### config.mk
export PLATFORM = asap7
export DESIGN_NAME = layer_compositor
export DESIGN_NICKNAME = d
export VERILOG_FILES = /design/src/rtl/comp_pkg.sv /design/src/rtl/pipe_delay.sv /design/src/rtl/layer_compositor.sv
export SDC_FILE = /design/constraint.sdc
export NUM_CORES = 1
export LEC_CHECK = 0
export BUFFER_PORTS_ARGS = -buffer_cell BUFx2_ASAP7_75t_R
export CAP_MARGIN = 20
export CORE_ASPECT_RATIO = 1.1
export CORE_MARGIN = 1.5
export CORE_UTILIZATION = 40
export CORNER = WC
export CTS_CLUSTER_DIAMETER = 15
export CTS_CLUSTER_SIZE = 40
export DETAILED_ROUTE_END_ITERATION = 12
export PLACE_DENSITY = 0.73
export SLEW_MARGIN = 20
export SYNTH_ARGS = -nofsm -noshare
export SYNTH_HDL_FRONTEND = slang
export SYNTH_SLANG_ARGS = --single-unit
### constraint.sdc
# times in ps, capacitances in fF
create_clock -name clk -period 560 [get_ports clk]
set_clock_uncertainty 20 [all_clocks]
set_input_delay 84 -clock clk [delete_from_list [all_inputs] [get_ports clk]]
set_output_delay 84 -clock clk [all_outputs]
set_load 1 [all_outputs]
### src/rtl/comp_pkg.sv
// Shared constants and helpers for the layer compositor.
package comp_pkg;

  // Colour word of this codebase: R|G|B packed MSB->LSB.
  localparam int COLOR_W = 12;
  localparam int CH_W    = COLOR_W / 3;

  // Default chroma key and background colours.
  localparam logic [COLOR_W-1:0] DEF_KEY_COLOR = 12'hF0F;
  localparam logic [COLOR_W-1:0] DEF_BG_COLOR  = 12'h000;

  // Truncated average of one colour channel; the sum carries one extra bit
  // so the carry survives the halving.
  function automatic logic [CH_W-1:0] ch_avg(input logic [CH_W-1:0] a,
                                              input logic [CH_W-1:0] b);
    logic [CH_W:0] sum;
    sum = {1'b0, a} + {1'b0, b};
    return sum[CH_W:1];
  endfunction

endpackage

### src/rtl/pipe_delay.sv
// Fixed-depth shift register whose stages all reset to INIT.
module pipe_delay #(
  parameter int               WIDTH = 1,
  parameter int               DEPTH = 1,
  parameter logic [WIDTH-1:0] INIT  = '0
) (
  input  logic             clk,
  input  logic             rst,
  input  logic [WIDTH-1:0] d,
  output logic [WIDTH-1:0] q
);

  logic [WIDTH-1:0] stage [DEPTH];

  // Shift every cycle; synchronous reset loads INIT into every stage.
  always_ff @(posedge clk) begin
    if (rst) begin
      for (int i = 0; i < DEPTH; i++) stage[i] <= INIT;
    end else begin
      stage[0] <= d;
      for (int i = 1; i < DEPTH; i++) stage[i] <= stage[i-1];
    end
  end

  assign q = stage[DEPTH-1];

endmodule

### src/rtl/layer_compositor.sv
// N-layer chroma-key compositor feeding the VGA pins.
// Flow: control bus delayed RD_LAT cycles to meet BRAM data, stage 1 picks
// the top and under opaque colours, stage 2 applies blank/background/blend.
// Streaming interface: there is no ready. pix_valid only qualifies a pixel;
// the pipeline advances every cycle and every input cycle (valid or not)
// reaches the outputs exactly RD_LAT+2 cycles later, syncs included.
module layer_compositor
  import comp_pkg::*;
#(
  parameter int                 NUM_LAYERS = 4,
  parameter int                 COLOR_W    = 12,
  parameter int                 RD_LAT     = 1,
  parameter logic [COLOR_W-1:0] KEY_COLOR  = DEF_KEY_COLOR,
  parameter logic [COLOR_W-1:0] BG_COLOR   = DEF_BG_COLOR,
  parameter logic               SYNC_IDLE  = 1'b1
) (
  input  logic                          clk,
  input  logic                          rst,
  input  logic                          pix_valid_in,
  input  logic                          blank_in,
  input  logic                          hsync_in,
  input  logic                          vsync_in,
  input  logic [NUM_LAYERS-1:0]         layer_hit,
  input  logic [NUM_LAYERS-1:0]         layer_blend,
  input  logic [NUM_LAYERS*COLOR_W-1:0] layer_data,
  output logic                          pix_valid_out,
  output logic                          hsync_out,
  output logic                          vsync_out,
  output logic [COLOR_W-1:0]            color_out
);

  localparam int CHAN_W = COLOR_W / 3;
  localparam int CTRL_W = 4 + 2 * NUM_LAYERS;
  // Idle control word: not valid, blanked, syncs idle, no hits, no blends.
  localparam logic [CTRL_W-1:0] CTRL_INIT =
    {1'b0, 1'b1, SYNC_IDLE, SYNC_IDLE, {(2*NUM_LAYERS){1'b0}}};

  logic [CTRL_W-1:0]     ctrl_in;
  logic [CTRL_W-1:0]     ctrl_d;
  logic                  valid_d, blank_d, hsync_d, vsync_d;
  logic [NUM_LAYERS-1:0] hit_d, blend_d;

  assign ctrl_in = {pix_valid_in, blank_in, hsync_in, vsync_in, layer_hit, layer_blend};

  pipe_delay #(
    .WIDTH (CTRL_W),
    .DEPTH (RD_LAT),
    .INIT  (CTRL_INIT)
  ) u_ctrl_delay (
    .clk (clk),
    .rst (rst),
    .d   (ctrl_in),
    .q   (ctrl_d)
  );

  assign valid_d = ctrl_d[CTRL_W-1];
  assign blank_d = ctrl_d[CTRL_W-2];
  assign hsync_d = ctrl_d[CTRL_W-3];
  assign vsync_d = ctrl_d[CTRL_W-4];
  assign hit_d   = ctrl_d[NUM_LAYERS +: NUM_LAYERS];
  assign blend_d = ctrl_d[0 +: NUM_LAYERS];

  // Aligned stage: top = highest-index opaque layer, under = next opaque below.
  // Data of a non-hit layer is never looked at beyond the opacity gate.
  logic [NUM_LAYERS-1:0] opaque;
  logic [COLOR_W-1:0]    top_col, under_col;
  logic                  top_blend, found_top, found_under;

  // Descending scan so the first opaque layer met is the top one.
  always_comb begin
    opaque      = '0;
    top_col     = BG_COLOR;
    under_col   = BG_COLOR;
    top_blend   = 1'b0;
    found_top   = 1'b0;
    found_under = 1'b0;
    for (int i = NUM_LAYERS - 1; i >= 0; i--) begin
      opaque[i] = hit_d[i] && (layer_data[i*COLOR_W +: COLOR_W] != KEY_COLOR);
      if (opaque[i]) begin
        if (!found_top) begin
          found_top = 1'b1;
          top_col   = layer_data[i*COLOR_W +: COLOR_W];
          top_blend = blend_d[i];
        end else if (!found_under) begin
          found_under = 1'b1;
          under_col   = layer_data[i*COLOR_W +: COLOR_W];
        end
      end
    end
  end

  // Stage 1 registers.
  logic [COLOR_W-1:0] s1_top, s1_under;
  logic               s1_blend, s1_any, s1_valid, s1_blank, s1_hsync, s1_vsync;

  // Capture the selection together with the aligned sync/valid/blank.
  always_ff @(posedge clk) begin
    if (rst) begin
      s1_top   <= '0;
      s1_under <= '0;
      s1_blend <= 1'b0;
      s1_any   <= 1'b0;
      s1_valid <= 1'b0;
      s1_blank <= 1'b1;
      s1_hsync <= SYNC_IDLE;
      s1_vsync <= SYNC_IDLE;
    end else begin
      s1_top   <= top_col;
      s1_under <= under_col;
      s1_blend <= top_blend;
      s1_any   <= found_top;
      s1_valid <= valid_d;
      s1_blank <= blank_d;
      s1_hsync <= hsync_d;
      s1_vsync <= vsync_d;
    end
  end

  // Half-transparency: per-channel truncated average of top and under.
  logic [COLOR_W-1:0] blend_col;

  if (CHAN_W == CH_W) begin : g_pkg_avg
    // Channel width matches the package helper.
    always_comb begin
      blend_col = '0;
      for (int c = 0; c < 3; c++) begin
        blend_col[c*CHAN_W +: CHAN_W] = ch_avg(s1_top[c*CHAN_W +: CHAN_W],
                                               s1_under[c*CHAN_W +: CHAN_W]);
      end
    end
  end else begin : g_local_avg
    logic [CHAN_W:0] sum;
    // Other channel widths: same truncated average computed locally.
    always_comb begin
      blend_col = '0;
      sum       = '0;
      for (int c = 0; c < 3; c++) begin
        sum = {1'b0, s1_top[c*CHAN_W +: CHAN_W]} + {1'b0, s1_under[c*CHAN_W +: CHAN_W]};
        blend_col[c*CHAN_W +: CHAN_W] = sum[CHAN_W:1];
      end
    end
  end

  // Stage 2: registered VGA outputs; blank wins, then background, then blend.
  always_ff @(posedge clk) begin
    if (rst) begin
      color_out     <= '0;
      pix_valid_out <= 1'b0;
      hsync_out     <= SYNC_IDLE;
      vsync_out     <= SYNC_IDLE;
    end else begin
      pix_valid_out <= s1_valid;
      hsync_out     <= s1_hsync;
      vsync_out     <= s1_vsync;
      if (s1_blank)      color_out <= '0;
      else if (!s1_any)  color_out <= BG_COLOR;
      else if (s1_blend) color_out <= blend_col;
      else               color_out <= s1_top;
    end
  end

endmodule

### asap7_excerpts/config.mk
# From asap7/config.mk (excerpt)
# The design's config.mk overrides what is set with ?=.
export DONT_USE_CELLS          = *x1p*_ASAP7* *xp*_ASAP7*
export DONT_USE_CELLS          += SDF* ICG*
export IO_PLACER_H             ?= M4
export IO_PLACER_V             ?= M5
export MIN_ROUTING_LAYER       ?= M2
export MIN_CLK_ROUTING_LAYER   ?= M4
export MAX_ROUTING_LAYER       ?= M7
### asap7_excerpts/tech.lef
# From asap7/lef/asap7_tech_1x_201209.lef (excerpt)
LAYER M1
  TYPE ROUTING ;
  DIRECTION VERTICAL ;
  PITCH 0.036 ;
  WIDTH 0.018 ;
END M1
LAYER M2
  TYPE ROUTING ;
  DIRECTION HORIZONTAL ;
  WIDTH 0.018 ;
  PITCH 0.045 0.036 ;
END M2
LAYER M3
  TYPE ROUTING ;
  DIRECTION VERTICAL ;
  PITCH 0.036 ;
  WIDTH 0.018 ;
END M3
LAYER M4
  TYPE ROUTING ;
  DIRECTION HORIZONTAL ;
  PITCH 0.048 ;
  WIDTH 0.024 ;
END M4
LAYER M5
  TYPE ROUTING ;
  DIRECTION VERTICAL ;
  PITCH 0.048 ;
  WIDTH 0.024 ;
END M5
LAYER M6
  TYPE ROUTING ;
  DIRECTION HORIZONTAL ;
  PITCH 0.064 ;
  WIDTH 0.032 ;
END M6
LAYER M7
  TYPE ROUTING ;
  DIRECTION VERTICAL ;
  PITCH 0.064 ;
  WIDTH 0.032 ;
  TYPE ROUTING ;
  DIRECTION VERTICAL ;
END M7
# From asap7/lef/asap7sc7p5t_28_R_1x_220121a.lef (excerpt)
SITE asap7sc7p5t
  CLASS CORE ;
  SIZE 0.054 BY 0.270 ;
END asap7sc7p5t
### asap7_excerpts/setRC.tcl
# From asap7/setRC.tcl (excerpt)
# Resistance in kohm and capacitance in fF, per um of wire. Final timing uses extracted values instead.
set_layer_rc -layer M2 -resistance 4.62311E-02 -capacitance 1.84542E-01
set_layer_rc -layer M3 -resistance 3.63251E-02 -capacitance 1.53955E-01
set_layer_rc -layer M4 -resistance 2.03083E-02 -capacitance 1.89434E-01
set_layer_rc -layer M5 -resistance 1.93005E-02 -capacitance 1.71593E-01
set_layer_rc -layer M6 -resistance 1.18619E-02 -capacitance 1.76146E-01
set_layer_rc -layer M7 -resistance 1.25311E-02 -capacitance 1.47030E-01
set_wire_rc -signal -resistance 3.23151E-02 -capacitance 1.73323E-01
set_wire_rc -clock -resistance 5.13971E-02 -capacitance 1.44549E-01
### asap7_excerpts/cells.lib
/* An excerpt, not the whole library; the values are those that the flow read. Cells: for some kinds
   of gate, the type with the most total area after synthesis of run 1. Some cells of the worst
   setup path after synthesis of run 1 are included. Delay tables are given for some arcs of that
   path. The other tables are samples, cut to their first index points. Units and nominal
   conditions, the same in each file, are given once. Other cells, attributes and tables are
   omitted. */
/* asap7/lib/NLDM/asap7sc7p5t_AO_RVT_SS_nldm_211120.lib.gz */
library (asap7sc7p5t_AO_RVT_SS_nldm_211120) {
  delay_model : table_lookup;
  capacitive_load_unit (1,ff);
  leakage_power_unit : "1pW";
  time_unit : "1ps";
  voltage_unit : "1V";
  nom_temperature : 100;
  nom_voltage : 0.63;
  operating_conditions (PVT_0P63V_100C) {
    process : 1;
    temperature : 100;
    voltage : 0.63;
  }
  lu_table_template (delay_template_7x7_x1) {
    variable_1 : input_net_transition;
    variable_2 : total_output_net_capacitance;
  }
  cell (AO21x2_ASAP7_75t_R) {
    area : 0.10206;
    pin (Y) {
      direction : output;
      function : "(A1 * A2) + (B)";
      timing () {
        related_pin : "A1";
        timing_sense : positive_unate;
        timing_type : combinational;
        cell_rise (delay_template_7x7_x1) {
          index_1 ("5, 10, 20, 40, 80, 160, 320");
          index_2 ("1.44, 2.88, 5.76, 11.52, 23.04, 46.08, 92.16");
          values ( \
            "29.2878, 35.0404, 45.1112, 64.0024, 101.1, 174.963, 322.483", \
            "30.5996, 36.3499, 46.4293, 65.3286, 102.429, 176.291, 323.814", \
            "33.1357, 38.8617, 48.9367, 67.8361, 104.932, 178.773, 326.321", \
            "37.9767, 43.701, 53.7626, 72.6841, 109.788, 183.658, 331.183", \
            "45.7211, 51.6084, 61.7976, 80.8613, 117.95, 191.811, 339.346", \
            "56.8398, 63.039, 73.5095, 92.6028, 129.96, 203.745, 351.294", \
            "72.4144, 79.1869, 90.1334, 109.534, 146.818, 220.831, 368.433" \
          );
        }
      }
    }
    pin (A1) {
      direction : input;
      capacitance : 0.514953;
      rise_capacitance : 0.514953;
      fall_capacitance : 0.508024;
    }
    pin (A2) {
      direction : input;
      capacitance : 0.529686;
      rise_capacitance : 0.529686;
      fall_capacitance : 0.529582;
    }
    pin (B) {
      direction : input;
      capacitance : 0.530288;
      rise_capacitance : 0.526534;
      fall_capacitance : 0.530288;
    }
  }
  cell (AO32x1_ASAP7_75t_R) {
    area : 0.11664;
    leakage_power () {
      value : 1602.66;
    }
    pin (Y) {
      direction : output;
      function : "(A1 * A2 * A3) + (B1 * B2)";
    }
    pin (A1) {
      direction : input;
      capacitance : 0.466978;
      rise_capacitance : 0.464106;
      fall_capacitance : 0.466978;
    }
    pin (A2) {
      direction : input;
      capacitance : 0.382854;
      rise_capacitance : 0.382854;
      fall_capacitance : 0.380172;
    }
    pin (A3) {
      direction : input;
      capacitance : 0.431154;
      rise_capacitance : 0.431154;
      fall_capacitance : 0.427334;
    }
    pin (B1) {
      direction : input;
      capacitance : 0.415392;
      rise_capacitance : 0.415392;
      fall_capacitance : 0.415157;
    }
    pin (B2) {
      direction : input;
      capacitance : 0.373094;
      rise_capacitance : 0.373094;
      fall_capacitance : 0.368904;
    }
  }
}
/* asap7/lib/NLDM/asap7sc7p5t_SEQ_RVT_SS_nldm_220123.lib */
library (asap7sc7p5t_SEQ_RVT_SS_nldm_220123) {
  power_lut_template (passive_power_template_7x1) {
    variable_1 : input_transition_time;
  }
  cell (DFFHQNx1_ASAP7_75t_R) {
    area : 0.2916;
    leakage_power () {
      value : 3148.24;
    }
    pin (QN) {
      direction : output;
      function : "IQN";
    }
    pin (CLK) {
      direction : input;
      capacitance : 0.446638;
      rise_capacitance : 0.446567;
      fall_capacitance : 0.446638;
      internal_power () {
        when : "(!D * !QN)";
        fall_power (passive_power_template_7x1) {
          index_1 ("5, 10");
          values ( \
            "0.451302, 0.449199" \
          );
        }
      }
    }
    pin (D) {
      direction : input;
      capacitance : 0.524726;
      rise_capacitance : 0.524726;
      fall_capacitance : 0.518657;
    }
    ff (IQN,IQNN) {
      clocked_on : "CLK";
      next_state : "!D";
    }
  }
}
/* asap7/lib/NLDM/asap7sc7p5t_SIMPLE_RVT_SS_nldm_211120.lib.gz */
library (asap7sc7p5t_SIMPLE_RVT_SS_nldm_211120) {
  lu_table_template (delay_template_7x7_x1) {
    variable_1 : input_net_transition;
    variable_2 : total_output_net_capacitance;
  }
  cell (AND2x2_ASAP7_75t_R) {
    area : 0.08748;
    leakage_power () {
      value : 2258.46;
    }
    pin (Y) {
      direction : output;
      function : "(A * B)";
    }
    pin (A) {
      direction : input;
      capacitance : 0.447496;
      rise_capacitance : 0.447496;
      fall_capacitance : 0.437154;
    }
    pin (B) {
      direction : input;
      capacitance : 0.490388;
      rise_capacitance : 0.489888;
      fall_capacitance : 0.490388;
    }
  }
  cell (AND5x2_ASAP7_75t_R) {
    area : 0.2916;
    pin (Y) {
      direction : output;
      function : "(A * B * C * D * E)";
      timing () {
        related_pin : "E";
        timing_sense : positive_unate;
        timing_type : combinational;
        cell_rise (delay_template_7x7_x1) {
          index_1 ("5, 10, 20, 40, 80, 160, 320");
          index_2 ("5.76, 11.52, 23.04, 46.08, 92.16, 184.32, 368.64");
          values ( \
            "73.4575, 94.1477, 132.132, 206.246, 353.888, 648.875, 1238.82", \
            "74.9466, 95.5762, 133.603, 207.703, 355.331, 650.351, 1240.3", \
            "77.3268, 98.0299, 136.018, 210.127, 357.77, 652.858, 1242.72", \
            "81.2352, 101.884, 139.911, 214.025, 361.648, 656.757, 1246.61", \
            "87.4116, 108.187, 146.21, 220.31, 367.953, 662.954, 1252.9", \
            "96.2637, 117.314, 155.589, 229.813, 377.411, 672.512, 1262.36", \
            "107.701, 129.332, 167.969, 242.494, 390.244, 685.423, 1275.25" \
          );
        }
      }
    }
    pin (A) {
      direction : input;
      capacitance : 0.930814;
      rise_capacitance : 0.92823;
      fall_capacitance : 0.930814;
    }
    pin (B) {
      direction : input;
      capacitance : 0.885103;
      rise_capacitance : 0.885103;
      fall_capacitance : 0.854227;
    }
    pin (C) {
      direction : input;
      capacitance : 0.912315;
      rise_capacitance : 0.912315;
      fall_capacitance : 0.880803;
    }
    pin (D) {
      direction : input;
      capacitance : 0.881985;
      rise_capacitance : 0.881985;
      fall_capacitance : 0.84316;
    }
    pin (E) {
      direction : input;
      capacitance : 0.86807;
      rise_capacitance : 0.86807;
      fall_capacitance : 0.830195;
    }
  }
}
Word-level counts from Yosys, hierarchy flattened
Memory sizes are Yosys's and may differ from the RTL's. Cells that the tools add are included.

Memory bits (read-only): 0. Memory bits (writable): 12. Bits in latches: 0. Input bits: 62. Register bits after elaboration: 45. Memories: 1.

$add $sub $neg: 3. Muxes and demuxes: 36. Reduce and logical (&&, ||, !) cells: 6. Eq/ne operators: 4. Bitwise gates (word level): 1. Multiply operators: 0. Divide/modulo/power cells: 0. Order comparisons: 0. Shift operators: 0.

Memory list: u_ctrl_delay.stage (words 1, bits a word 12, rd ports 1, clocked after memory_dff 0, wr ports 1, line pipe_delay.sv:13) `logic [WIDTH-1:0] stage [DEPTH];`.

Operators with widths (number): 12-bit two-way mux (17); 12-bit inequality test (second input constant) (4); 1-bit two-way mux (19); 4-bit by 4-bit adder with 5-bit output (3); 12-bit OR reduction (1); 1-bit logical AND (4); 3-bit OR reduction (1); 1-bit inverter (1).

Logic depth before layout (Yosys ltp)
Gate-level depths: netlist of run 1.

Depth after elaboration: 11. Gate-level depth with buffers: 8. Depth with buffers taken out: 7.

Modules after synthesis
Synthesis of run 1 repeated with hierarchy kept, for this count alone.

Cells, all modules: 384. Area, all modules: 46.656 um2.

Modules (own cells, without submodules): layer_compositor (times used 1, cells each 347, area each 41.407 um2); pipe_delay (times used 1, cells each 37, area each 5.249 um2).

Least setup slack after synthesis of run 1
OpenSTA, ideal clock, no wires.

Path type: input to register. From: in layer_data[20]. To: reg s1_under[7]. Data arrival time: 380.2 ps. Cell stages on the path: 8. Library setup time: 27.3 ps. Buffers on the path: 2. Data required time: 512.7 ps. Path slack: 132.5 ps. Cells stage by stage: AND4x1 -> AND5x2 -> AO21x2 -> AND2x4 -> BUFx12f -> AO22x1 -> AO32x1 -> BUFx3.

Word-level cells in the longest chain between the ends: 6. Elaborated cells between the ends (all ways): 8. Those cells by class: 1 x eq/ne; 6 x mux; 1 x reduce/logical.

RTL lines: start: declaration (line layer_compositor.sv:25) `input logic [NUM_LAYERS*COLOR_W-1:0] layer_data,`; 12-bit inequality test * (line layer_compositor.sv:78) `opaque[i] = hit_d[i] && (layer_data[i*COLOR_W +: COLOR_W] != KEY_COLOR);`; 1-bit logical AND * (line layer_compositor.sv:78); 12-bit two-way mux / 1-bit two-way mux (equally long branches) (line layer_compositor.sv:79) `if (opaque[i]) begin`; 12-bit two-way mux (line layer_compositor.sv:84) `end else if (!found_under) begin`; 12-bit two-way mux (line layer_compositor.sv:80) `if (!found_top) begin`; 12-bit two-way mux * (line layer_compositor.sv:79); end signal: assignment (line layer_compositor.sv:109) `s1_under <= under_col;`; end: declaration (line layer_compositor.sv:93) `logic [COLOR_W-1:0] s1_top, s1_under;`.

Mark *: on every way between the ends. The rest lies on a longest branch, timed or not. A chain may end at the register's enable or synchronous reset.

Final worst setup path of run 1
From: mem u_ctrl_delay.stage[0][6] (netlist bit). To: reg s1_under[9].

Word-level cells in the longest chain between the ends: 9. Elaborated cells between the ends (all ways): 14. Those cells by class: 12 x mux; 1 x reduce/logical; 1 x memory.

RTL lines (line): start: declaration (pipe_delay.sv:13); memory read 1 x 12 bit *; 1-bit logical AND * (layer_compositor.sv:78); 12-bit two-way mux / 1-bit two-way mux (equally long branches) (layer_compositor.sv:79); 12-bit two-way mux (layer_compositor.sv:84); 12-bit two-way mux (layer_compositor.sv:80); 12-bit two-way mux (layer_compositor.sv:79); 12-bit two-way mux (layer_compositor.sv:84); 12-bit two-way mux (layer_compositor.sv:80); 12-bit two-way mux * (layer_compositor.sv:79).

Marks and branches as above.

The excerpt's cells in the synthesized netlist of run 1
Cells by type: DFFHQNx1 (number 57, area 16.621 um2); AO32x1 (number 34, area 3.966 um2); AND2x2 (number 40, area 3.499 um2); AND5x2 (number 1, area 0.292 um2); AO21x2 (number 1, area 0.102 um2); types not in the excerpt (27) (number 242, area 21.126 um2); total (number 375, area 45.606 um2).

Slew, load and delay along the worst setup path after synthesis of run 1
OpenSTA, ideal clock, no wires.

Path type: input to register. Input arrival: 84.0 ps.

Arcs: AND4x1 (pins D to Y, transitions rise to rise, input transition 0.0 ps, load capacitance 0.87 fF, cell delay 43.6 ps, arrival at the output 127.6 ps); AND5x2 (pins E to Y, transitions rise to rise, input transition 25.1 ps, load capacitance 1.54 fF, cell delay 63.2 ps, arrival at the output 190.8 ps); AO21x2 (pins A1 to Y, transitions rise to rise, input transition 26.4 ps, load capacitance 3.03 fF, cell delay 40.9 ps, arrival at the output 231.7 ps); AND2x4 (pins A to Y, transitions rise to rise, input transition 29.7 ps, load capacitance 2.68 fF, cell delay 33.4 ps, arrival at the output 265.1 ps); BUFx12f (pins A to Y, transitions rise to rise, input transition 17.8 ps, load capacitance 4.26 fF, cell delay 24.6 ps, arrival at the output 289.7 ps); AO22x1 (pins A2 to Y, transitions rise to rise, input transition 12.2 ps, load capacitance 0.43 fF, cell delay 30.9 ps, arrival at the output 320.6 ps); AO32x1 (pins A3 to Y, transitions rise to rise, input transition 16.6 ps, load capacitance 0.59 fF, cell delay 34.9 ps, arrival at the output 355.5 ps); BUFx3 (pins A to Y, transitions rise to rise, input transition 19.9 ps, load capacitance 0.52 fF, cell delay 24.7 ps, arrival at the output 380.2 ps).

Data arrival time: 380.2 ps. Data required time: 512.7 ps. Path slack: 132.5 ps.

==> impl_metrics.yaml, run 1 <==
die:
  num_rows: 41
  die_area_sq_um: 187.1
  start_util: 0.4058
  die_w_um: 13.18
  core_area_sq_um: 112.4
  ios: 77
  die_y_um: 14.20
cts:
  cts.path.max_buffers: 2
  insertion_delay_ps: 88
  clk_pin_slew_worst_paths_ps: 30
  htreeDepth: 3
  cts_root_buf: "BUFx4"
  cts_tree: "done"
  cts_made_buffers: 9
  cts_setup_buffers: 0
  numClockSinks: 57
placed_design:
  dp_hpwl_um: 820.2
  io_buffers: 76
  placed_area_sq_um: 51.57
  place_congestion: 0.5365
  post-place-cells: 509
finish:
  fin_cells: 533
  drive_gt1_frac: 0.4634
  diodes: 0
  area_growth_syn_to_layout_pct: 18.06
  fin_nets: 514
  fillCellCount: 588
  regArea_sq_um: 16.62
  multi_input_area_sq_um: 23.24
  design_area_sq_um: 53.84
  fin_util: 0.4791
power_and_ir_drop:
  p_leak_nw: 643.0
  p_per_area_nw_per_um2: 3940
  ir_drop_uv: 1145
logic_synthesis:
  synth_cell_types: 32
  syn-num-nets: 443
  avgSynthCellArea_sq_um: 0.1216
  ys_seq_area_frac: 0.3645
  yosysMostFrequentCell: "INVx1"
  yosys_warnings: 1
  synthTopCellsByCount: "INVx1 (74), DFFHQNx1 (57), AND2x2 (40), AO32x1 (34), OA21x2 (33)"
  synthArstFlopShare: 0
  netlist_instances: 375
  ys.flop_type: "DFFHQNx1"
  synth_seq_cells: 57
  synth.largest_area_cell: "DFFHQNx1"
  synth_area_sq_um: 45.61
  synthTopCellsByArea: "DFFHQNx1 (36%), AO32x1 (8.7%), AND2x2 (7.7%)"
  yosysTopAreaCellShare: 0.3645
sta:
  period_minus_slack_ps: 433.2
  report.final.slew_viol_count: 0
  setup_viol: 0
  finalHoldViolations: 0
  max_freq_mhz: 2308
  tightest_slew_ps: 124.9
  setup_tns_ps: 0
  period_share: 0.7736
  max_slew_margin: 0.6096
  rsz0062_at_grt: "no"
drt:
  via_per_inst: 6.336
  firstDrtPassIters: 4
  wirelength_m2_um: 349
  m4WireLength_um: 106
  drcViolationCount: 0
  wl_per_cell_um: 1.846
  wirelength_um: 984
  vias: 3377
  wl_m3_um: 483
  dr.first_iter.drc_count: 142
  drtAntennaViolNets: 0
hold_path:
  hold_class: "in2reg"
setup_path:
  required_ps: 607
  path_class: "reg2reg"
  crit_fanout: 13
  arrival_ps: 481
  end_kind: "register"
  start_kind: "register"
global_routing:
  grt_max_degree: 29
  grt_pass1_wl_um: 1564
  grt.overflow.total: 0
  grt.total_usage: 0.06471
  grt_pass1_vias: 3226
outcome:
  outcome: "finished clean"
flow_run:
  cap_violations: 0
## cell families (layout without fill, tap and decap cells)
logic type      Yosys count  after routing  share of synthesized area
simple gates            102            102                     0.2081
buf+inv                 105            181                     0.1260
compound gates           98             98                     0.2497
fa+ha+maj                 6              6                    0.02685
flops                    57             57                     0.3645
xor+xnor                  7              7                    0.02494
## cells in the final DEF, fill, tap and decap left out
master / netlist / routed
BUFx2: 26 / 92
INVx1: 74 / 73
DFFHQNx1: 57 / 57
AND2x2: 40 / 40
AO32x1: 34 / 34
OA21x2: 33 / 33
NAND2x1: 16 / 16
AND3x1: 14 / 14
OR4x1: 10 / 10
AND4x1: 9 / 9
OA211x2: 9 / 9
BUFx4: 0 / 9
NOR2x1: 6 / 6
AO21x1: 6 / 6
FAx1: 6 / 6
AOI21x1: 3 / 3
OA31x2: 3 / 3
OAI21x1: 3 / 3
XOR2x2: 3 / 3
XNOR2x2: 3 / 3
OR2x2: 3 / 3
BUFx4f: 0 / 3
AO31x2: 2 / 2
AO22x1: 2 / 2
INVx2: 0 / 1
AND5x2: 1 / 1
XNOR2x1: 1 / 1
AO21x2: 1 / 1
AND2x4: 1 / 1
AND4x2: 1 / 1
OR3x1: 1 / 1
OA22x2: 1 / 1
AOI22x1: 1 / 1
BUFx10: 0 / 1
INVx3: 0 / 1
BUFx3: 4 / 1
## power by group
| part | total [mW] | switching (mW) | leakage (nW) | internal (mW) |
|---|---|---|---|---|
| Clock | 0.0714 | 0.0322 | 27.7 | 0.0391 |
| Sequential | 0.102 | 0.00228 | 158 | 0.0993 |
| Combinational | 0.0390 | 0.0187 | 457 | 0.0198 |
| Total | 0.212 | 0.0532 | 643 | 0.158 |
## final timing paths
path	from	endpoint	slack, ps	cells after the start
setup / recovery	u_ctrl_delay.stage[0][6]	s1_under[9]	127	6
hold / removal	layer_hit[0]	u_ctrl_delay.stage[0][4]	5	2
setup reg to reg	u_ctrl_delay.stage[0][6]	s1_under[9]	127	6
hold reg to reg	u_ctrl_delay.stage[0][10]	s1_blank	46	1
## layout make-up
cell class	count	area share
Inverter	74	0.06038
Clock buffer	15	0.03006
Timing Repair Buffer	91	0.1235
Multi-Input combinational cell	213	0.4316
Sequential cell	57	0.3087
Clock inverter	1	0.001354
Tap cell	82	0.04441
## critical path, stage by stage (launching register included)
cell	delay, ps
DFFHQNx1	87
INVx1	38
OA31x2	83
XNOR2x1	46
BUFx2	54
AO32x1	47
OA21x2	35
## registers in the layout (all words and copies together), names as in the netlist
signal,cells
u_ctrl_delay.stage,12
pix_valid_out,1
s1_hsync,1
s1_any,1
s1_under,12
s1_blank,1
s1_blend,1
vsync_out,1
s1_valid,1
hsync_out,1
s1_top,12
s1_vsync,1
color_out,12
## what timing repair did
item	4_1_cts	5_1_grt
gates resized for setup	0	0
hold endpoints to repair	0	8
hold buffers	0	8
## per-layer routing
layer,global-route usage,share of wire,up-vias
M6,0,0,0
M1,-,-,1394
M2,0.1277,0.35,1701
M3,0.1334,0.49,238
M5,0.02693,0.047,0
M4,0.02805,0.11,44
M7,0,0,-
## per-stage QoR
step | worst slack (ps) | hold WS (ps) | total power, mW
CTS | 130.5 | 0.4350 | 0.2124
global route | 110.0 | 0.4048 | 0.2183
floorplan | 132.5 | 47.36 | 0.1329
finish | 126.8 | 5.082 | 0.2121
global placement | 85.80 | 47.58 | 0.1427
detailed placement | 83.87 | 48.31 | 0.1431
Note: power is estimated with default switching activity, not from simulation.
==> run 2: changes to the inputs <==
clock period = 437 ps   (was 560 ps; I/O delays follow)
==> run 2 against run 1 <==
Total power is 40% higher. Count of clock-buffer cells in the layout is 1 lower. Sequential cell count stayed put. Die area stayed put. Register-to-register slack worse by 100 ps. Via count is 3.6% higher. Largest power group unchanged.
==> impl_metrics.yaml, run 2 (synthesized netlist as in run 1, its figures left out) <==
outcome:
  outcome: "finished clean"
sta:
  finalHoldViolations: 0
  tightest_slew_ps: 130.0
  period_minus_slack_ps: 412.3
  max_freq_mhz: 2426
  hold_ws_ps: 8.178
  rsz0062_at_grt: "no"
  setup_viol: 0
  max_slew_margin: 0.5936
  report.final.slew_viol_count: 0
  period_share: 0.9434
cts:
  cts_tree: "done"
  numClockSinks: 57
  insertion_delay_ps: 89
  cts_root_buf: "BUFx4"
  htreeDepth: 3
  postCtsResizedCells: 0
  clk_pin_slew_worst_paths_ps: 32
  cts_made_buffers: 9
  cts.path.max_buffers: 2
flow_run:
  cap_violations: 0
drt:
  firstDrtPassIters: 4
  drcViolationCount: 0
  via_per_inst: 6.456
  dr.first_iter.drc_count: 91
  wirelength_um: 1004
  wl_per_cell_um: 1.852
  wirelength_m2_um: 350
  wl_m3_um: 477
  drtAntennaViolNets: 0
  vias: 3499
  m4WireLength_um: 119
die:
  start_util: 0.4058
  die_area_sq_um: 187.1
  die_y_um: 14.20
  die_w_um: 13.18
  num_rows: 41
  ios: 77
  core_area_sq_um: 112.4
finish:
  fillCellCount: 619
  layout_common_cells: "BUFx2 (95), INVx1 (73), DFFHQNx1 (57)"
  area_growth_syn_to_layout_pct: 20.81
  fin_nets: 523
  drive_gt1_frac: 0.4739
  layout_commonest_cell: "BUFx2"
  design_area_sq_um: 55.10
  diodes: 0
power_and_ir_drop:
  totalPowerFinal_uw: 297.0
  p_per_area_nw_per_um2: 5390
  ir_drop_uv: 2370
  p_leak_nw: 669.0
setup_path:
  r2r_end: "color_out[2]"
  arrival_ps: 481
  crit_fanout: 3
  path_class: "reg2reg"
  required_ps: 506
  end_kind: "register"
  reg2regPathDepth: 7
  reg2reg_from: "s1_top[0]"
  start_kind: "register"
  rrSetupSlack_ps: 25
hold_path:
  hold_class: "in2reg"
  hold_end: "u_ctrl_delay.stage[0][6]"
  hold_depth: 3
  hp-start: "layer_hit[2]"
global_routing:
  grt_pass1_vias: 3265
  grt_pass1_wl_um: 1585
  grt.overflow.total: 0
  grt_max_degree: 30
  grt.total_usage: 0.06615
placed_design:
  place_congestion: 0.5376
  placed_area_sq_um: 51.93
  io_buffers: 76
  dp_hpwl_um: 807.2
run 2: layout make-up:
class                           count  area, sq um  share of cell area
Inverter                           74        3.251             0.05901
Tap cell                           82        2.391             0.04340
Clock inverter                      2       0.1458            0.002646
Clock buffer                       14        1.997             0.03625
Multi-Input combinational cell    213        23.24              0.4218
Sequential cell                    57        16.62              0.3017
Timing Repair Buffer              100        7.450              0.1352
run 2: metrics by stage:
step | cells | setup WS (ps) | util | setup TNS [ps]
2_1_floorplan | 375 | 14.09 | - | 0
3_3_place_gp | 512 | -4.307 | 0.4621 | -39.55
3_5_place_dp | 512 | -17.18 | 0.4621 | -141.8
4_1_cts | 542 | 22.24 | 0.4903 | 0
5_1_grt | 542 | 7.359 | 0.4903 | 0
6_report | 542 | 24.72 | 0.4903 | 0
run 2: worst max-delay path, cell delays in order, from the launching register on:
cell	delay (ps)
DFFHQNx1	91
NOR2x1	30
FAx1	35
INVx1	28
FAx1	57
XOR2x2	51
XNOR2x2	52
OA211x2	47
run 2: worst max path at each step:
stage                   startpoint      endpoint  slack (ps)  cells after the start
floorplan                s1_top[0]  color_out[2]          14                      8
global placement    layer_data[20]    s1_top[11]          -4                      7
detailed placement  layer_data[31]   s1_under[6]         -17                      7
CTS                      s1_top[4]  color_out[6]          22                      7
global route             s1_top[0]  color_out[2]           7                      7
finish                   s1_top[0]  color_out[2]          25                      7
run 2: per-layer routing:
layer	part of all wire	vias to the layer above	global-route usage
M5	0.056	0	0.02737
M2	0.35	1782	0.1365
M4	0.12	47	0.02868
M1	-	1412	-
M7	0	-	0
M6	0	0	0
M3	0.48	258	0.1313
run 2: repair_timing:
item / CTS / global route
hold buffers: 14 / 0
hold endpoints to repair: 16 / 0
setup buffers: 0 / 0
run 2: power by group:
group,switching (mW),leakage (nW),internal (mW)
logic,0.0246,472,0.0266
registers,0.00273,158,0.127
clock network,0.0456,39.1,0.0696
==> run 3: changes to the inputs <==
PLACE_DENSITY = 0.62   (was 0.73)
==> run 3 against run 2 <==
Setup slack got worse by 0.72 ps. Combinational power increased by 2%. Critical path depth unchanged. Via count decreased by 0.40%. Global-route usage increased by 0.34 points. Cell area decreased by 0.26%. Largest power group unchanged. Sequential power about the same. Critical path type unchanged. Cell count increased by 0.18%. Register-to-register slack about the same. Clock power decreased by 16%. Die area unchanged. First-iteration DRC count increased by 6.6%.
==> impl_metrics.yaml, run 3 (synthesized netlist as in run 1, its figures left out) <==
cts:
  htreeDepth: 3
  postCtsResizedCells: 0
  numClockSinks: 57
  cts_setup_buffers: 0
  clk_pin_slew_worst_paths_ps: 30
  insertion_delay_ps: 89
  cts_tree: "done"
  cts.path.max_buffers: 2
  cts_root_buf: "BUFx4"
  cts_made_buffers: 9
  ctsHoldBuffers: 14
placed_design:
  placed_area_sq_um: 52.23
  dp_hpwl_um: 825
  io_buffers: 76
  post-place-cells: 514
  place_congestion: 0.5411
  dp_slack_ps: -11.82
global_routing:
  grt_pass1_vias: 3371
  grt.total_usage: 0.06952
  grt_pass1_wl_um: 1654
  grt_max_degree: 40
  grt.overflow.total: 0
sta:
  setup_viol: 0
  report.final.slew_viol_count: 0
  tightest_slew_ps: 154.1
  hold_ws_ps: 8.746
  max_freq_mhz: 2421
  finalHoldViolations: 0
  max_slew_margin: 0.5185
  worst_slack_ps: 24.01
  period_share: 0.9451
  setup_tns_ps: 0
  rsz0062_at_grt: "no"
  period_minus_slack_ps: 413.0
drt:
  dr.first_iter.drc_count: 97
  firstDrtPassIters: 4
  wl_per_cell_um: 1.936
  wirelength_m2_um: 394
  vias: 3485
  drcViolationCount: 0
  drtAntennaViolNets: 0
  m4WireLength_um: 105
  via_per_inst: 6.418
  wirelength_um: 1051
  wl_m3_um: 500
power_and_ir_drop:
  totalPowerFinal_uw: 278.8
  p_leak_nw: 667.0
  p_per_area_nw_per_um2: 5074
  ir_drop_uv: 1881
finish:
  design_area_sq_um: 54.95
  fin_cells: 543
  diodes: 0
  regArea_sq_um: 16.62
  fin_nets: 525
  area_growth_syn_to_layout_pct: 20.49
  layout_common_cells: "BUFx2 (98), INVx1 (73), DFFHQNx1 (57)"
  layout_commonest_cell: "BUFx2"
  fin_util: 0.4890
  fillCellCount: 612
  multi_input_area_sq_um: 23.24
  drive_gt1_frac: 0.4751
hold_path:
  hold_class: "in2reg"
  hold_depth: 3
setup_path:
  arrival_ps: 477
  path_class: "reg2reg"
  rrSetupSlack_ps: 24
  reg2regPathDepth: 7
  crit_fanout: 3
  end_kind: "register"
  required_ps: 501
  start_kind: "register"
flow_run:
  cap_violations: 0
die:
  start_util: 0.4058
  ios: 77
  die_area_sq_um: 187.1
  num_rows: 41
  die_y_um: 14.20
  core_area_sq_um: 112.4
  die_w_um: 13.18
outcome:
  outcome: "finished clean"
-- run 3: cell count changes in the layout (fill, tap and decap cells not counted) --
cell / before / now
BUFx5: 1 / 0
BUFx2: 95 / 98
INVx3: 2 / 1
BUFx24: 1 / 0
BUFx3: 3 / 1
BUFx6f: 1 / 4
-- run 3: area by class of cell --
type                            count  area share
Clock buffer                       14     0.02972
Clock inverter                      1    0.001327
Inverter                           74     0.05917
Multi-Input combinational cell    213      0.4229
Sequential cell                    57      0.3025
Tap cell                           82     0.04351
Timing Repair Buffer              102      0.1409
-- run 3: layer usage --
layer  share of wire  vias to the layer above  GRT usage
M7                 0                        -          0
M6                 0                        0          0
M5             0.049                        0    0.02957
M4              0.10                       49    0.02702
M3              0.48                      236     0.1368
M2              0.37                     1786     0.1471
M1                 -                     1414          -
-- run 3: path summary, 6_finish.rpt --
kind / startpoint / end
worst min-delay path: layer_hit[2] / u_ctrl_delay.stage[0][6]
worst max-delay path: s1_top[4] / color_out[6]
worst max register to register: s1_top[4] / color_out[6]
worst min register to register: s1_hsync / hsync_out
-- run 3: power by group --
part / switching, mW / internal [mW]
sequential: 0.00280 / 0.127
clock: 0.0434 / 0.0527
combinational: 0.0249 / 0.0271
-- run 3: critical path: stages, from the launching register on --
cell and delay (ps):
DFFHQNx1 92, NOR2x1 29, FAx1 34, INVx1 27, FAx1 56, XOR2x2 51
XNOR2x2 52, OA211x2 48
